==> src/rtl/rv_pkg.sv <==
// Shared RV32I pipeline types and constants.
//   XLEN             datapath / PC width
//   RESET_PC_DEFAULT first fetch address after reset
//   NOP              canonical addi x0,x0,0 encoding (reference only)
//   fetch_entry_t    one buffered fetch result: {instr, pc}
package rv_pkg;

   localparam int unsigned      XLEN             = 32;
   localparam logic [XLEN-1:0]  RESET_PC_DEFAULT = 32'h0000_0000;
   localparam logic [31:0]      NOP              = 32'h0000_0013;

   typedef struct packed {
      logic [31:0]     instr;
      logic [XLEN-1:0] pc;
   } fetch_entry_t;

endpackage

==> src/rtl/fetch_fifo.sv <==
// Small synchronous FIFO used as the fetch instruction buffer.
//   clk, rst_n  clock and synchronous active-low reset
//   push, wdata write one entry
//   pop         retire the head entry
//   clear       empty the FIFO; wins over push
//   full        FIFO holds DEPTH entries
//   count       number of valid entries (0..DEPTH)
//   head        oldest entry (undefined contents when count == 0)
// DEPTH must be a power of two so the pointers wrap by overflow.
module fetch_fifo #(
   parameter  int unsigned WIDTH = 64,
   parameter  int unsigned DEPTH = 2,
   localparam int unsigned AW    = (DEPTH > 1) ? $clog2(DEPTH) : 1,
   localparam int unsigned CW    = $clog2(DEPTH + 1)
) (
   input  logic             clk,
   input  logic             rst_n,
   input  logic             push,
   input  logic             pop,
   input  logic             clear,
   input  logic [WIDTH-1:0] wdata,
   output logic             full,
   output logic [CW-1:0]    count,
   output logic [WIDTH-1:0] head
);

   logic [WIDTH-1:0] mem_q [DEPTH];
   logic [WIDTH-1:0] mem_d [DEPTH];
   logic [AW-1:0]    wr_ptr_q, wr_ptr_d;
   logic [AW-1:0]    rd_ptr_q, rd_ptr_d;
   logic [CW-1:0]    count_q, count_d;
   logic             do_pop;

   always_comb begin
      mem_d    = mem_q;
      wr_ptr_d = wr_ptr_q;
      rd_ptr_d = rd_ptr_q;
      count_d  = count_q;
      do_pop   = pop && (count_q != '0);
      if (clear) begin
         wr_ptr_d = '0;
         rd_ptr_d = '0;
         count_d  = '0;
      end else begin
         if (push) begin
            mem_d[wr_ptr_q] = wdata;
            wr_ptr_d        = wr_ptr_q + AW'(1);
         end
         if (do_pop) begin
            rd_ptr_d = rd_ptr_q + AW'(1);
         end
         count_d = count_q + CW'(push) - CW'(do_pop);
      end
   end

   always_ff @(posedge clk) begin
      if (!rst_n) begin
         wr_ptr_q <= '0;
         rd_ptr_q <= '0;
         count_q  <= '0;
      end else begin
         wr_ptr_q <= wr_ptr_d;
         rd_ptr_q <= rd_ptr_d;
         count_q  <= count_d;
      end
      mem_q <= mem_d;
   end

   assign full  = (count_q == CW'(DEPTH));
   assign count = count_q;
   assign head  = mem_q[rd_ptr_q];

endmodule

==> src/rtl/fetch_stage.sv <==
// RV32I instruction fetch stage.
// Generates the PC, issues word reads to a 1-cycle-latency instruction
// memory, buffers responses and hands {instr, pc, pc+4} to decode under
// a valid/ready handshake. An EX redirect flushes the buffer and restarts
// fetch at the (word-aligned) target.
//   clk, rst_n        clock, synchronous active-low reset
//   imem_req/addr     instruction memory read request / word address
//   imem_rdata        read data, valid the cycle after imem_req
//   if_valid/instr/pc/pc_plus4  head entry towards decode
//   id_ready          decode accepts the head entry
//   redirect_valid/pc branch / jump / flush from EX
// Optional build macro FETCH_PERF_CNT_EN adds saturating counters
//   perf_stall_cnt (if_valid && !id_ready cycles) and
//   perf_flush_cnt (redirect_valid cycles).
module fetch_stage #(
   parameter int unsigned     XLEN       = rv_pkg::XLEN,
   parameter logic [XLEN-1:0] RESET_PC   = rv_pkg::RESET_PC_DEFAULT,
   parameter int unsigned     FIFO_DEPTH = 2
) (
   input  logic            clk,
   input  logic            rst_n,
   output logic            imem_req,
   output logic [XLEN-1:0] imem_addr,
   input  logic [31:0]     imem_rdata,
   output logic            if_valid,
   output logic [31:0]     if_instr,
   output logic [XLEN-1:0] if_pc,
   output logic [XLEN-1:0] if_pc_plus4,
   input  logic            id_ready,
   input  logic            redirect_valid,
`ifdef FETCH_PERF_CNT_EN
   output logic [31:0]     perf_stall_cnt,
   output logic [31:0]     perf_flush_cnt,
`endif
   input  logic [XLEN-1:0] redirect_pc
);

   import rv_pkg::*;

   localparam int unsigned CW = $clog2(FIFO_DEPTH + 1);
   localparam int unsigned OW = CW + 1;

   logic [XLEN-1:0] pc_q, pc_d;
   logic [XLEN-1:0] pc_resp_q, pc_resp_d;
   logic            inflight_q, inflight_d;
   logic            pop, push;
   logic [OW-1:0]   occupancy;
   logic [CW-1:0]   fifo_count;
   logic            fifo_full_unused;
   logic [$bits(fetch_entry_t)-1:0] fifo_head;
   fetch_entry_t    wr_entry, head_entry;
   logic            unused_redirect_lsbs;

   assign unused_redirect_lsbs = ^redirect_pc[1:0];
   assign wr_entry             = {imem_rdata, pc_resp_q};

   always_comb begin
      head_entry = fetch_entry_t'(fifo_head);
      // Combinational outputs are forced quiet while reset is asserted,
      // even on the first reset cycle before the state has been cleared.
      if_valid    = rst_n && (fifo_count != '0);
      if_instr    = if_valid ? head_entry.instr : '0;
      if_pc       = if_valid ? head_entry.pc : '0;
      if_pc_plus4 = if_valid ? head_entry.pc + XLEN'(4) : '0;

      pop = if_valid && id_ready && !redirect_valid;
      // Entries already buffered plus the one still in flight, less the one
      // leaving this cycle, must leave room for the response of a new request.
      occupancy = OW'(fifo_count) + OW'(inflight_q) - OW'(pop);
      imem_req  = rst_n && (redirect_valid || (occupancy < OW'(FIFO_DEPTH)));
      imem_addr = redirect_valid ? {redirect_pc[XLEN-1:2], 2'b00} : pc_q;

      pc_d       = imem_req ? imem_addr + XLEN'(4) : pc_q;
      pc_resp_d  = imem_req ? imem_addr : pc_resp_q;
      inflight_d = imem_req;
      // A response landing in a redirect cycle belongs to the wrong path.
      push = inflight_q && !redirect_valid;
   end

   always_ff @(posedge clk) begin
      if (!rst_n) begin
         pc_q       <= RESET_PC;
         pc_resp_q  <= '0;
         inflight_q <= 1'b0;
      end else begin
         pc_q       <= pc_d;
         pc_resp_q  <= pc_resp_d;
         inflight_q <= inflight_d;
      end
   end

   fetch_fifo #(
      .WIDTH ($bits(fetch_entry_t)),
      .DEPTH (FIFO_DEPTH)
   ) u_fifo (
      .clk   (clk),
      .rst_n (rst_n),
      .push  (push),
      .pop   (pop),
      .clear (redirect_valid),
      .wdata (wr_entry),
      .full  (fifo_full_unused),
      .count (fifo_count),
      .head  (fifo_head)
   );

`ifdef FETCH_PERF_CNT_EN
   logic [31:0] perf_stall_q, perf_stall_d;
   logic [31:0] perf_flush_q, perf_flush_d;

   always_comb begin
      perf_stall_d = perf_stall_q;
      perf_flush_d = perf_flush_q;
      if (if_valid && !id_ready && (perf_stall_q != '1)) begin
         perf_stall_d = perf_stall_q + 32'd1;
      end
      if (redirect_valid && (perf_flush_q != '1)) begin
         perf_flush_d = perf_flush_q + 32'd1;
      end
   end

   always_ff @(posedge clk) begin
      if (!rst_n) begin
         perf_stall_q <= '0;
         perf_flush_q <= '0;
      end else begin
         perf_stall_q <= perf_stall_d;
         perf_flush_q <= perf_flush_d;
      end
   end

   assign perf_stall_cnt = perf_stall_q;
   assign perf_flush_cnt = perf_flush_q;
`endif

endmodule
==> config.mk <==
export PLATFORM = ihp-sg13g2
export DESIGN_NAME = fetch_stage
export DESIGN_NICKNAME = d
export VERILOG_FILES = /design/src/rtl/rv_pkg.sv /design/src/rtl/fetch_fifo.sv /design/src/rtl/fetch_stage.sv
export SDC_FILE = /design/constraint.sdc
export NUM_CORES = 1
export LEC_CHECK = 0
export ABC_AREA = 1
export BUFFER_PORTS_ARGS = -buffer_cell sg13g2_buf_2
export CORE_ASPECT_RATIO = 1.2
export CORE_UTILIZATION = 55
export CTS_CLUSTER_DIAMETER = 100
export CTS_CLUSTER_SIZE = 7
export DETAILED_ROUTE_END_ITERATION = 12
export GPL_ROUTABILITY_DRIVEN = 0
export MAX_ROUTING_LAYER = Metal4
export PLACE_DENSITY = 0.8
export SLEW_MARGIN = 20
export SYNTH_ARGS = -nofsm -noshare
export SYNTH_HDL_FRONTEND = slang
export SYNTH_HIERARCHICAL = 1
export SYNTH_SLANG_ARGS = --single-unit
==> constraint.sdc <==
create_clock -name clk -period 3.43 [get_ports clk]
set_input_delay 0.5145 -clock clk [delete_from_list [all_inputs] [get_ports clk]]
set_output_delay 0.5145 -clock clk [all_outputs]
set_load 0.03 [all_outputs]
# ---- After elaboration in Yosys (flattened, before gate mapping)
# Cells that the tools add are included.
dict set report op_classes {
  addsub 8
  n_lt_le_gt_ge 4
  muxes 10
  bitwise 4
  n_reduce_logical 12
}
# operator count
set op_table {}
lappend op_table {{64-bit two-way mux} 4}
lappend op_table {{128-bit bitwise mux} 1}
lappend op_table {{32-bit two-way mux} 4}
lappend op_table {{32-bit by 3-bit adder with 32-bit output, second input constant} 2}
lappend op_table {{64-bit demux with 1-bit select} 1}
lappend op_table {{1-bit logical AND} 7}
lappend op_table {{2-bit >= comparator, second input constant} 2}
lappend op_table {{1-bit NOT with 2-bit output} 2}
lappend op_table {{2-bit by 1-bit adder with 3-bit output} 1}
lappend op_table {{3-bit by 2-bit less-than comparator with 1-bit output, second input constant} 1}
lappend op_table {{3-bit by 1-bit subtractor with 3-bit output} 1}
lappend op_table {{1-bit adder, second input constant} 2}
lappend op_table {{2-bit by 1-bit adder with 2-bit output} 1}
lappend op_table {{2-bit by 1-bit less-than comparator with 1-bit output, second input constant} 1}
lappend op_table {{1-bit NOT} 2}
lappend op_table {{2-bit AND reduction} 1}
lappend op_table {{2-bit nonzero test} 1}
lappend op_table {{2-bit OR reduction} 1}
lappend op_table {{2-bit by 1-bit subtractor with 2-bit output} 1}
lappend op_table {{1-bit logical NOT} 1}
lappend op_table {{1-bit logical OR} 1}
dict set report totals {
  register_bits 197
  in_bits 68
  out_inout_bits 130
  word_cells 46
}

# ---- Longest topological paths before layout
# Gate-level depths: netlist (run 1).
dict set report depth {
  word_depth 8
  mapped_depth 22
  mapped_depth_nobuf 20
}

# ---- Hierarchy
# Netlist (run 1), hierarchy kept.
# module instances cells_each area_each_um2 seq_area_each_um2
set modules_own_cells {}
lappend modules_own_cells {fetch_fifo 1 578 11590.4 6466.5}
lappend modules_own_cells {fetch_stage 1 628 7649.5 3086.3}

# ---- Least setup slack after synthesis (run 1)
# OpenSTA, ideal clock, no wires.
dict set report synth_timing {
  kind {reg-to-output}
  start {reg u_fifo.rd_ptr_q}
  end {out if_pc_plus4[30]}
  arrival_ps 2741
  t_required_ps 2915
  slack_ps 174
  path_stages_with_launch 22
  n_path_buf 2
  cell_sequence {dfrbpq_1 -> buf_4 -> buf_2 -> mux2_1 -> nand3_1 -> nor2_2 -> nand2_2 -> nor2_2 -> nand2_2 -> nor2_2 -> nand2_2 -> nor2_2 -> nand3_1 -> nor3_2 -> nand4_1 -> nor3_2 -> nand4_1 -> nor3_2 -> nand3_1 -> nor3_2 -> nor2_1 -> nor3_1}
}
dict set report synth_via {
  elab_chain_cells 6
}
# element line
set synth_lines {}
lappend synth_lines {{start, declared} fetch_fifo.sv:30} ;# logic [AW-1:0] rd_ptr_q, rd_ptr_d;
lappend synth_lines {{start signal, assigned} fetch_fifo.sv:63} ;# rd_ptr_q <= rd_ptr_d;
lappend synth_lines {{1-bit NOT with 2-bit output (not written as such)} fetch_fifo.sv:71} ;# assign head = mem_q[rd_ptr_q];
lappend synth_lines {{64-bit two-way mux (not written as such) (3 in series)} fetch_fifo.sv:71}
lappend synth_lines {{via fifo_head[2]} fetch_stage.sv:50} ;# logic [$bits(fetch_entry_t)-1:0] fifo_head;
lappend synth_lines {{32-bit by 3-bit adder with 32-bit output} fetch_stage.sv:64} ;# if_pc_plus4 = if_valid ? head_entry.pc + XLEN'(4) : '0;
lappend synth_lines {{32-bit two-way mux} fetch_stage.sv:64}
lappend synth_lines {{end, declared} fetch_stage.sv:28} ;# output logic [XLEN-1:0] if_pc_plus4,
# The timed path passes the listed nets, and every way through them passes these cells. The select of a mux whose other input is x is not followed.

# ---- Final worst setup path (run 1)
# Same ends and word-level chain as after synthesis.

==> flow_summary.json, run 1 <==
{
  "fin_setup_tns_ns": -0.0939,
  "clk_pin_slew_ns": 0.03,
  "cts-hold-fix-buffers": 0,
  "drc_errors": 0,
  "antenna_cells": 0,
  "start_util_pct": 56.3,
  "finalPower_mw": 6.03,
  "drv_fanout": 1,
  "cts_tree": "done",
  "tapcell.inserted": 0,
  "fin_util_pct": 68.5,
  "cp-end-kind": "output port",
  "nets": 1768,
  "clockBufferDepth": 3,
  "finClkSkew_ns": 0.00700,
  "placementRows": 53,
  "viasPerCell": 5.16,
  "layout_min_cycle_time_ns": 3.49,
  "r2r_start": "pc_q[3]",
  "drt_pass1_iterations": 5,
  "cp.required_ns": 2.92,
  "cap_violations": 0,
  "static-leakage-power_nw": 810,
  "reg2reg_setup_slack_ns": 0.82,
  "rsz0062_at_grt": "true",
  "dieArea_um2": 49300,
  "syn_to_final_growth_pct": 21.6,
  "multi_input_area_um2": 7110,
  "die_w_um": 206,
  "p_per_area_nw_per_um2": 258,
  "seqCellArea_um2": 9550,
  "place_ws_ns": -0.118,
  "path_class": "reg -> out",
  "worstMarginPinSlew_ns": 0.328,
  "die_y_um": 240,
  "arrival_ns": 2.98,
  "cts_buffers": 49,
  "cts.sinks": 195,
  "drtAntennaViolNets": 0,
  "grt_pass1_wl_mm": 56.9,
  "netlist_area_um2": 19200,
  "peakVddDrop_mv": 4.73,
  "grt_overflow": 0,
  "grt_pass1_vias": 9239,
  "syn_inst": 1205,
  "status": "finished, violations left",
  "crit_start": "u_fifo/rd_ptr_q",
  "grt_usage_pct": 13.4,
  "critPathMaxFanout": 6,
  "final_common_cell": "nand2_1",
  "cts_htree_levels": 5,
  "hold_class": "reg -> reg",
  "drive_gt1_share_pct": 16.8,
  "place_inst": 1618,
  "cp-start-kind": "flip-flop",
  "yosys_warnings": 4,
  "setup-violations-final": 2,
  "grt_start_max_net_pins": 17,
  "ctsRootBufferMaster": "buf_8",
  "syn-mean-instance-area_um2": 16.0,
  "worstSkewPairLatency_ns": 0.37,
  "maxSlewViolCount": 0,
  "fmax_mhz": 286,
  "dp_hpwl_mm": 28.0,
  "fin_area_um2": 23400,
  "finalHoldViolCount": 0,
  "coreArea_um2": 34100,
  "place_area_um2": 21500,
  "vias": 8778,
  "wl_mm": 35.8,
  "period_share_pct": 102,
  "antenna_found_initial": 0,
  "mostFrequentLayoutCells": "nand2_1 (230), tiehi (195), dfrbpq_1 (194), buf_2 (194), o21ai_1 (189)",
  "drt_iter0_markers": 409,
  "ios": 198,
  "setup_slack_ns": -0.0647,
  "worstHoldStart": "u_fifo/mem_q[92]",
  "slew_headroom_pct": 86.9,
  "wl_per_cell_um": 21.0,
  "fill_cells": 1692,
  "stdcell_count": 1701,
  "io_buffers": 195,
  "hold_ws_ns": 0.289,
  "violations": "max-fanout violations, negative setup slack"
}
-- metal layers --
layer   wire length [µm]  GRT usage, %  vias up
Metal4               741             0        0
Metal2             18600          23.3     3851
Metal3             16500          16.1      146
Metal5                 0             -        -
Metal1                 -             -     4781
-- area by class of cell --
class	count	share of cell area (%)
sequential	195	40.9
multi-input combinational	756	30.4
timing repair buffer	320	11.8
clock buffer	49	6.43
tie	195	6.05
inverter	183	4.35
clock inverter	3	0.0699
-- power breakdown --
group          internal, mW  switching [mW]
registers              3.38          0.0767
clock network          1.39           0.681
logic                 0.218           0.286
-- registers in the layout, indices dropped and copies added, names as in the netlist --
register,count
inflight_q,1
pc_q,30
pc_resp_q,32
u_fifo/count,2
u_fifo/mem_q,128
u_fifo/rd_ptr_q,1
u_fifo/wr_ptr_q,1
-- worst max-delay path, stage by stage (launching register included) --
cell and delay (ns):
dfrbpq_2 0.22, mux2_1 0.17, nand3_1 0.14, nor2_2 0.10, nand2_2 0.07, nor2_2 0.07
nand2_2 0.06, nor2_2 0.06, nand2_2 0.06, nor2_2 0.06, nand3_1 0.11, nor3_2 0.14
nand4_1 0.19, nor3_2 0.12, nand4_1 0.20, nor3_2 0.12, nand3_1 0.09, buf_4 0.10
buf_8 0.07, nor3_2 0.13, nor2_2 0.06, nor3_2 0.14, buf_8 0.12
-- repair_timing --
action | 4_1_cts | 5_1_grt
pin swaps | 14 | 17
resized for setup | 4 | 16
endpoints found under the setup margin | 7 | 7
setup buffers | 22 | 10
-- worst paths after layout --
kind / end / depth (start not counted)
setup / recovery: if_pc_plus4[30] / 22
hold / removal: u_fifo/mem_q[92] / 2
setup reg to reg: pc_q[30] / 16
hold reg to reg: u_fifo/mem_q[92] / 2
No activity file was read; power rests on OpenSTA's default activity.
==> run 2: changes to the inputs <==
==> constraint.sdc (replaced) <==
create_clock -name clk -period 3.5 [get_ports clk]
set_input_delay 0.525 -clock clk [delete_from_list [all_inputs] [get_ports clk]]
set_output_delay 0.525 -clock clk [all_outputs]
set_load 0.03 [all_outputs]
==> flow_summary.json, run 2 (synthesis gave the netlist of run 1 again) <==
{
  "status": "finished, violations left",
  "violations": "max-fanout violations",
  "placementRows": 53,
  "grt_pass1_wl_mm": 54.6,
  "nets": 1763,
  "maxSlewViolCount": 0,
  "reg2reg_setup_slack_ns": 0.97,
  "worstHoldStart": "u_fifo/mem_q[19]",
  "peakVddDrop_mv": 4.02,
  "critPathMaxFanout": 7,
  "cp-end-kind": "output port",
  "cts_htree_levels": 5,
  "drc_errors": 0,
  "fin_util_pct": 68.3,
  "place_inst": 1619,
  "worstMarginPinSlew_ns": 0.336,
  "vias": 8624,
  "dieArea_um2": 49300,
  "cts.sinks": 195,
  "syn_to_final_growth_pct": 21.2,
  "grt_pass1_vias": 8968,
  "arrival_ns": 2.90,
  "wl_mm": 34.6,
  "clk_pin_slew_ns": 0.03,
  "layout_min_cycle_time_ns": 3.42,
  "wl_per_cell_um": 20.4,
  "top_regs": "u_fifo/mem_q (128), pc_resp_q (32), pc_q (30)",
  "grt_start_max_net_pins": 17,
  "antenna_cells": 0,
  "slew_headroom_pct": 86.6,
  "drtAntennaViolNets": 0,
  "finalPower_mw": 5.90,
  "cts_buffers": 49,
  "cp-start-kind": "flip-flop",
  "tapcell.inserted": 0,
  "drive_gt1_share_pct": 16.7,
  "dp_hpwl_mm": 27.5,
  "use_metal3_pct": 16.0,
  "antenna_found_initial": 0,
  "coreArea_um2": 34100,
  "largest_reg_flops": 128,
  "hold_class": "reg -> reg",
  "ios": 198,
  "setup-violations-final": 0,
  "path_class": "reg -> out",
  "cts_tree": "done",
  "worstSkewPairLatency_ns": 0.38,
  "clockBufferDepth": 3,
  "rsz0062_at_grt": "true",
  "max_flop_register": "u_fifo/mem_q",
  "drt_pass1_iterations": 4,
  "period_share_pct": 97.8,
  "cp.required_ns": 2.97,
  "start_util_pct": 56.3,
  "r2r_start": "pc_q[2]",
  "final_common_cell": "nand2_1",
  "grt_overflow": 0,
  "ctsRootBufferMaster": "buf_8",
  "grt_usage_pct": 12.8,
  "fin_area_um2": 23300,
  "die_y_um": 240,
  "io_buffers": 195,
  "die_w_um": 206,
  "p_per_area_nw_per_um2": 253,
  "busiest_layer": "Metal2",
  "finalHoldViolCount": 0,
  "globalRoutemetal4Util_pct": 0.0532,
  "mostFrequentLayoutCells": "nand2_1 (230), tiehi (195), dfrbpq_1 (194), buf_2 (194), o21ai_1 (189)",
  "drv_fanout": 1,
  "grt_use_metal2_pct": 21.6,
  "crit_start": "u_fifo/rd_ptr_q",
  "drt_iter0_markers": 327,
  "finClkSkew_ns": 0.00988,
  "stdcell_count": 1696,
  "viasPerCell": 5.08,
  "place_area_um2": 21500,
  "static-leakage-power_nw": 812,
  "fmax_mhz": 292,
  "cap_violations": 0
}
## run 2: changes by cell type in the layout (fill, tap and decap cells not counted), sizes merged
cell / delta
buf: -5
## run 2: layer usage
metal   vias to the layer above  wire length (µm)
Metal1                     4765                 -
Metal2                     3754             17700
Metal3                      105             16300
Metal4                        0               588
Metal5                        -                 0
## run 2: worst paths after layout
| path | endpoint | cells past startpoint |
|---|---|---|
| worst max-delay path | if_pc_plus4[31] | 22 |
| worst min-delay path | u_fifo/mem_q[19] | 2 |
| worst max register to register | pc_q[31] | 16 |
| worst min register to register | u_fifo/mem_q[19] | 2 |
## run 2: critical path: stages, from the launching register on
cell and delay (ns):
dfrbpq_2 0.21, mux2_1 0.16, nand3_1 0.14, nor2_2 0.10, nand2_2 0.07, nor2_2 0.08
nand2_2 0.06, nor2_2 0.09, nand2_2 0.07, nor2_2 0.06, nand3_1 0.12, nor3_2 0.17
nand4_1 0.20, nor3_2 0.11, nand4_1 0.16, nor3_2 0.11, nand3_1 0.09, buf_4 0.11
nor3_2 0.12, nand3_1 0.10, nand2_1 0.05, nor2_1 0.03, buf_2 0.11
## run 2: repair_timing
| item | in CTS | in global routing |
|---|---|---|
| setup buffers | 20 | 10 |
| gates resized for setup | 2 | 12 |
| endpoints found under the setup margin | 6 | 9 |
| pin swaps | 10 | 17 |
| hold buffers | 0 | 0 |
## run 2: report_power, final
part | internal, mW | total, mW | switching (mW)
Clock | 1.36 | 2.03 | 0.666
Combinational | 0.213 | 0.488 | 0.275
Sequential | 3.31 | 3.39 | 0.0756
## run 2: layout make-up
cell class / count / area, µm²
tie: 195 / 1420
clock buffer: 49 / 1500
multi-input combinational: 756 / 7100
fill: 1688 / 10800
inverter: 183 / 1020
timing repair buffer: 315 / 2690
clock inverter: 3 / 16.3
sequential: 195 / 9550
## run 2: per-stage QoR
| stage | setup slack (ns) | hold WS (ns) | setup TNS [ns] |
|---|---|---|---|
| after global placement | 0.0935 | 0.277 | 0 |
| final | 0.0770 | 0.286 | 0 |
| after global routing | -0.189 | 0.296 | -0.703 |
| after CTS | 0.0107 | 0.289 | 0 |
| after floorplan | 0.234 | 0.266 | 0 |
| after detailed placement | -0.00476 | 0.281 | -0.00476 |
==> run 3: changes to the inputs <==
--- a/config.mk
+++ b/config.mk
@@ -7,7 +7,7 @@
 export LEC_CHECK = 0
 export ABC_AREA = 1
 export BUFFER_PORTS_ARGS = -buffer_cell sg13g2_buf_2
-export CORE_ASPECT_RATIO = 1.2
+export CORE_ASPECT_RATIO = 0.9
 export CORE_UTILIZATION = 55
 export CTS_CLUSTER_DIAMETER = 100
 export CTS_CLUSTER_SIZE = 7
==> flow_summary.json, run 3 (synthesis gave the netlist of run 1 again) <==
{
  "dp_hpwl_mm": 28.1,
  "antenna_cells": 0,
  "reg2reg_setup_slack_ns": 0.81,
  "drv_fanout": 1,
  "globalRoutemetal4Util_pct": 0.277,
  "cts_tree": "done",
  "vias": 9353,
  "place_area_um2": 21500,
  "coreArea_um2": 34200,
  "cp-end-kind": "output port",
  "p_comb_share_pct": 8.5,
  "grt_start_max_net_pins": 17,
  "drive_gt1_share_pct": 16.6,
  "drc_errors": 0,
  "grt_use_metal2_pct": 24.4,
  "tapcell.inserted": 0,
  "ctsRootBufferMaster": "buf_8",
  "reg2reg_depth": 17,
  "hold_end": "u_fifo/mem_q[52]",
  "antenna_found_initial": 0,
  "grt_pass1_wl_mm": 59.3,
  "period_share_pct": 101,
  "setup_slack_ns": -0.0263,
  "fin_area_um2": 23900,
  "cap_violations": 0,
  "status": "finished, violations left",
  "peakVddDrop_mv": 5.34,
  "top_regs": "u_fifo/mem_q (128), pc_resp_q (32), pc_q (30)",
  "die_w_um": 232,
  "nets": 1841,
  "fin_setup_tns_ns": -0.0263,
  "worstHoldStart": "u_fifo/mem_q[52]",
  "clockBufferDepth": 3,
  "placementRows": 46,
  "busiest_layer": "Metal2",
  "cts-hold-fix-buffers": 0,
  "finalHoldViolCount": 0,
  "cts_htree_levels": 5,
  "grt_pass1_vias": 9555,
  "path_class": "reg -> out",
  "cp-start-kind": "flip-flop",
  "die_y_um": 212,
  "syn_to_final_growth_pct": 24.5,
  "hold_class": "reg -> reg",
  "seqPwrFrac_pct": 57.1,
  "crit_top_cell": "buf_1",
  "finClkSkew_ns": 0.00666,
  "max_flop_register": "u_fifo/mem_q",
  "p_per_area_nw_per_um2": 248,
  "drt_pass1_iterations": 4,
  "wl_per_cell_um": 21.4,
  "critPathMaxFanout": 6,
  "worstMarginPinSlew_ns": 0.465,
  "maxSlewViolCount": 0,
  "static-leakage-power_nw": 793,
  "wl_mm": 38.0,
  "grt_usage_pct": 13.9,
  "drt_iter0_markers": 455,
  "switching_share_pct": 17.5,
  "cts.sinks": 195,
  "regToRegEndpoint": "pc_q[31]",
  "ios": 198,
  "cp.required_ns": 2.97,
  "r2r_start": "pc_q[2]",
  "start_util_pct": 56.2,
  "viasPerCell": 5.27,
  "largest_reg_flops": 128,
  "slew_headroom_pct": 81.5,
  "cts_buffers": 49,
  "worstSkewPairLatency_ns": 0.37,
  "layout_min_cycle_time_ns": 3.53,
  "whs_path_depth": 2,
  "clock_power_share_pct": 34.4,
  "clk_pin_slew_ns": 0.03,
  "grt_overflow": 0,
  "io_buffers": 195,
  "fmax_mhz": 284,
  "dieArea_um2": 49300,
  "internal_power_mw": 4.88,
  "max_stage_delay_ns": 0.22,
  "final_common_cell": "nand2_1",
  "drtAntennaViolNets": 0,
  "setup-violations-final": 1,
  "mostFrequentLayoutCells": "nand2_1 (230), buf_2 (201), tiehi (195), dfrbpq_1 (194), o21ai_1 (189)",
  "power.switching_mw": 1.04,
  "arrival_ns": 3.00,
  "violations": "max-fanout violations, negative setup slack",
  "use_metal3_pct": 16.3,
  "rsz0062_at_grt": "true",
  "cp_slowest_cell": "dfrbpq_2"
}
## run 3: metrics by stage
step | std cells | worst slack [ns] | utilization [%] | hold slack (ns) | total power [mW]
after floorplan | 1398 | 0.234 | - | 0.266 | 3.77
after global placement | 1622 | 0.0635 | 62.9 | 0.277 | 3.87
after detailed placement | 1622 | -0.0252 | 62.9 | 0.281 | 3.89
after CTS | 1769 | -0.0144 | 69.5 | 0.290 | 5.93
after global routing | 1774 | -0.259 | 70.0 | 0.298 | 6.11
final | 1774 | -0.0263 | 70.0 | 0.287 | 5.92
## run 3: power by group through the flow
stage | Clock (mW) | Combinational [mW] | Sequential (mW)
floorplan | 0 | 0.387 | 3.38
global placement | 0 | 0.471 | 3.40
detailed placement | 0 | 0.485 | 3.41
CTS | 2.06 | 0.491 | 3.39
global route | 2.15 | 0.560 | 3.40
finish | 2.04 | 0.504 | 3.39
## run 3: critical path: cells and delay by family (launching register included)
kind	cells	cell delay, ns
DFF	1	0.22
buffers and inverters	23	1.63
and+or+nand+nor	7	0.60
muxes	1	0.16
## run 3: timing repair
item / in CTS / in global routing
pin swaps: 12 / 18
gates resized for setup: 6 / 22
endpoints found under the setup margin: 8 / 13
hold endpoints to repair: 0 / 0
setup buffers: 95 / 33
## run 3: cell type report
| type | count | area (µm²) |
|---|---|---|
| clock inverter | 3 | 16.3 |
| inverter | 183 | 1020 |
| multi-input combinational | 756 | 7100 |
| clock buffer | 49 | 1500 |
| timing repair buffer | 393 | 3320 |
| fill | 1611 | 10300 |
| tie | 195 | 1420 |
| sequential | 195 | 9550 |
## run 3: worst max path at each step
stage | start | to | slack, ns | cells after the start
4_1_cts | u_fifo/rd_ptr_q | if_pc_plus4[5] | -0.01 | 36
5_1_grt | u_fifo/rd_ptr_q | if_pc_plus4[31] | -0.26 | 24
2_1_floorplan | u_fifo/rd_ptr_q | if_pc_plus4[30] | 0.23 | 21
3_3_place_gp | u_fifo/rd_ptr_q | if_pc_plus4[31] | 0.06 | 19
6_report | u_fifo/rd_ptr_q | if_pc_plus4[9] | -0.03 | 31
3_5_place_dp | u_fifo/rd_ptr_q | if_pc_plus4[31] | -0.03 | 21
## run 3: metal layers
| metal | vias to the layer above | wire, µm |
|---|---|---|
| Metal2 | 4183 | 19500 |
| Metal5 | - | 0 |
| Metal4 | 0 | 1280 |
| Metal1 | 4933 | - |
| Metal3 | 237 | 17300 |
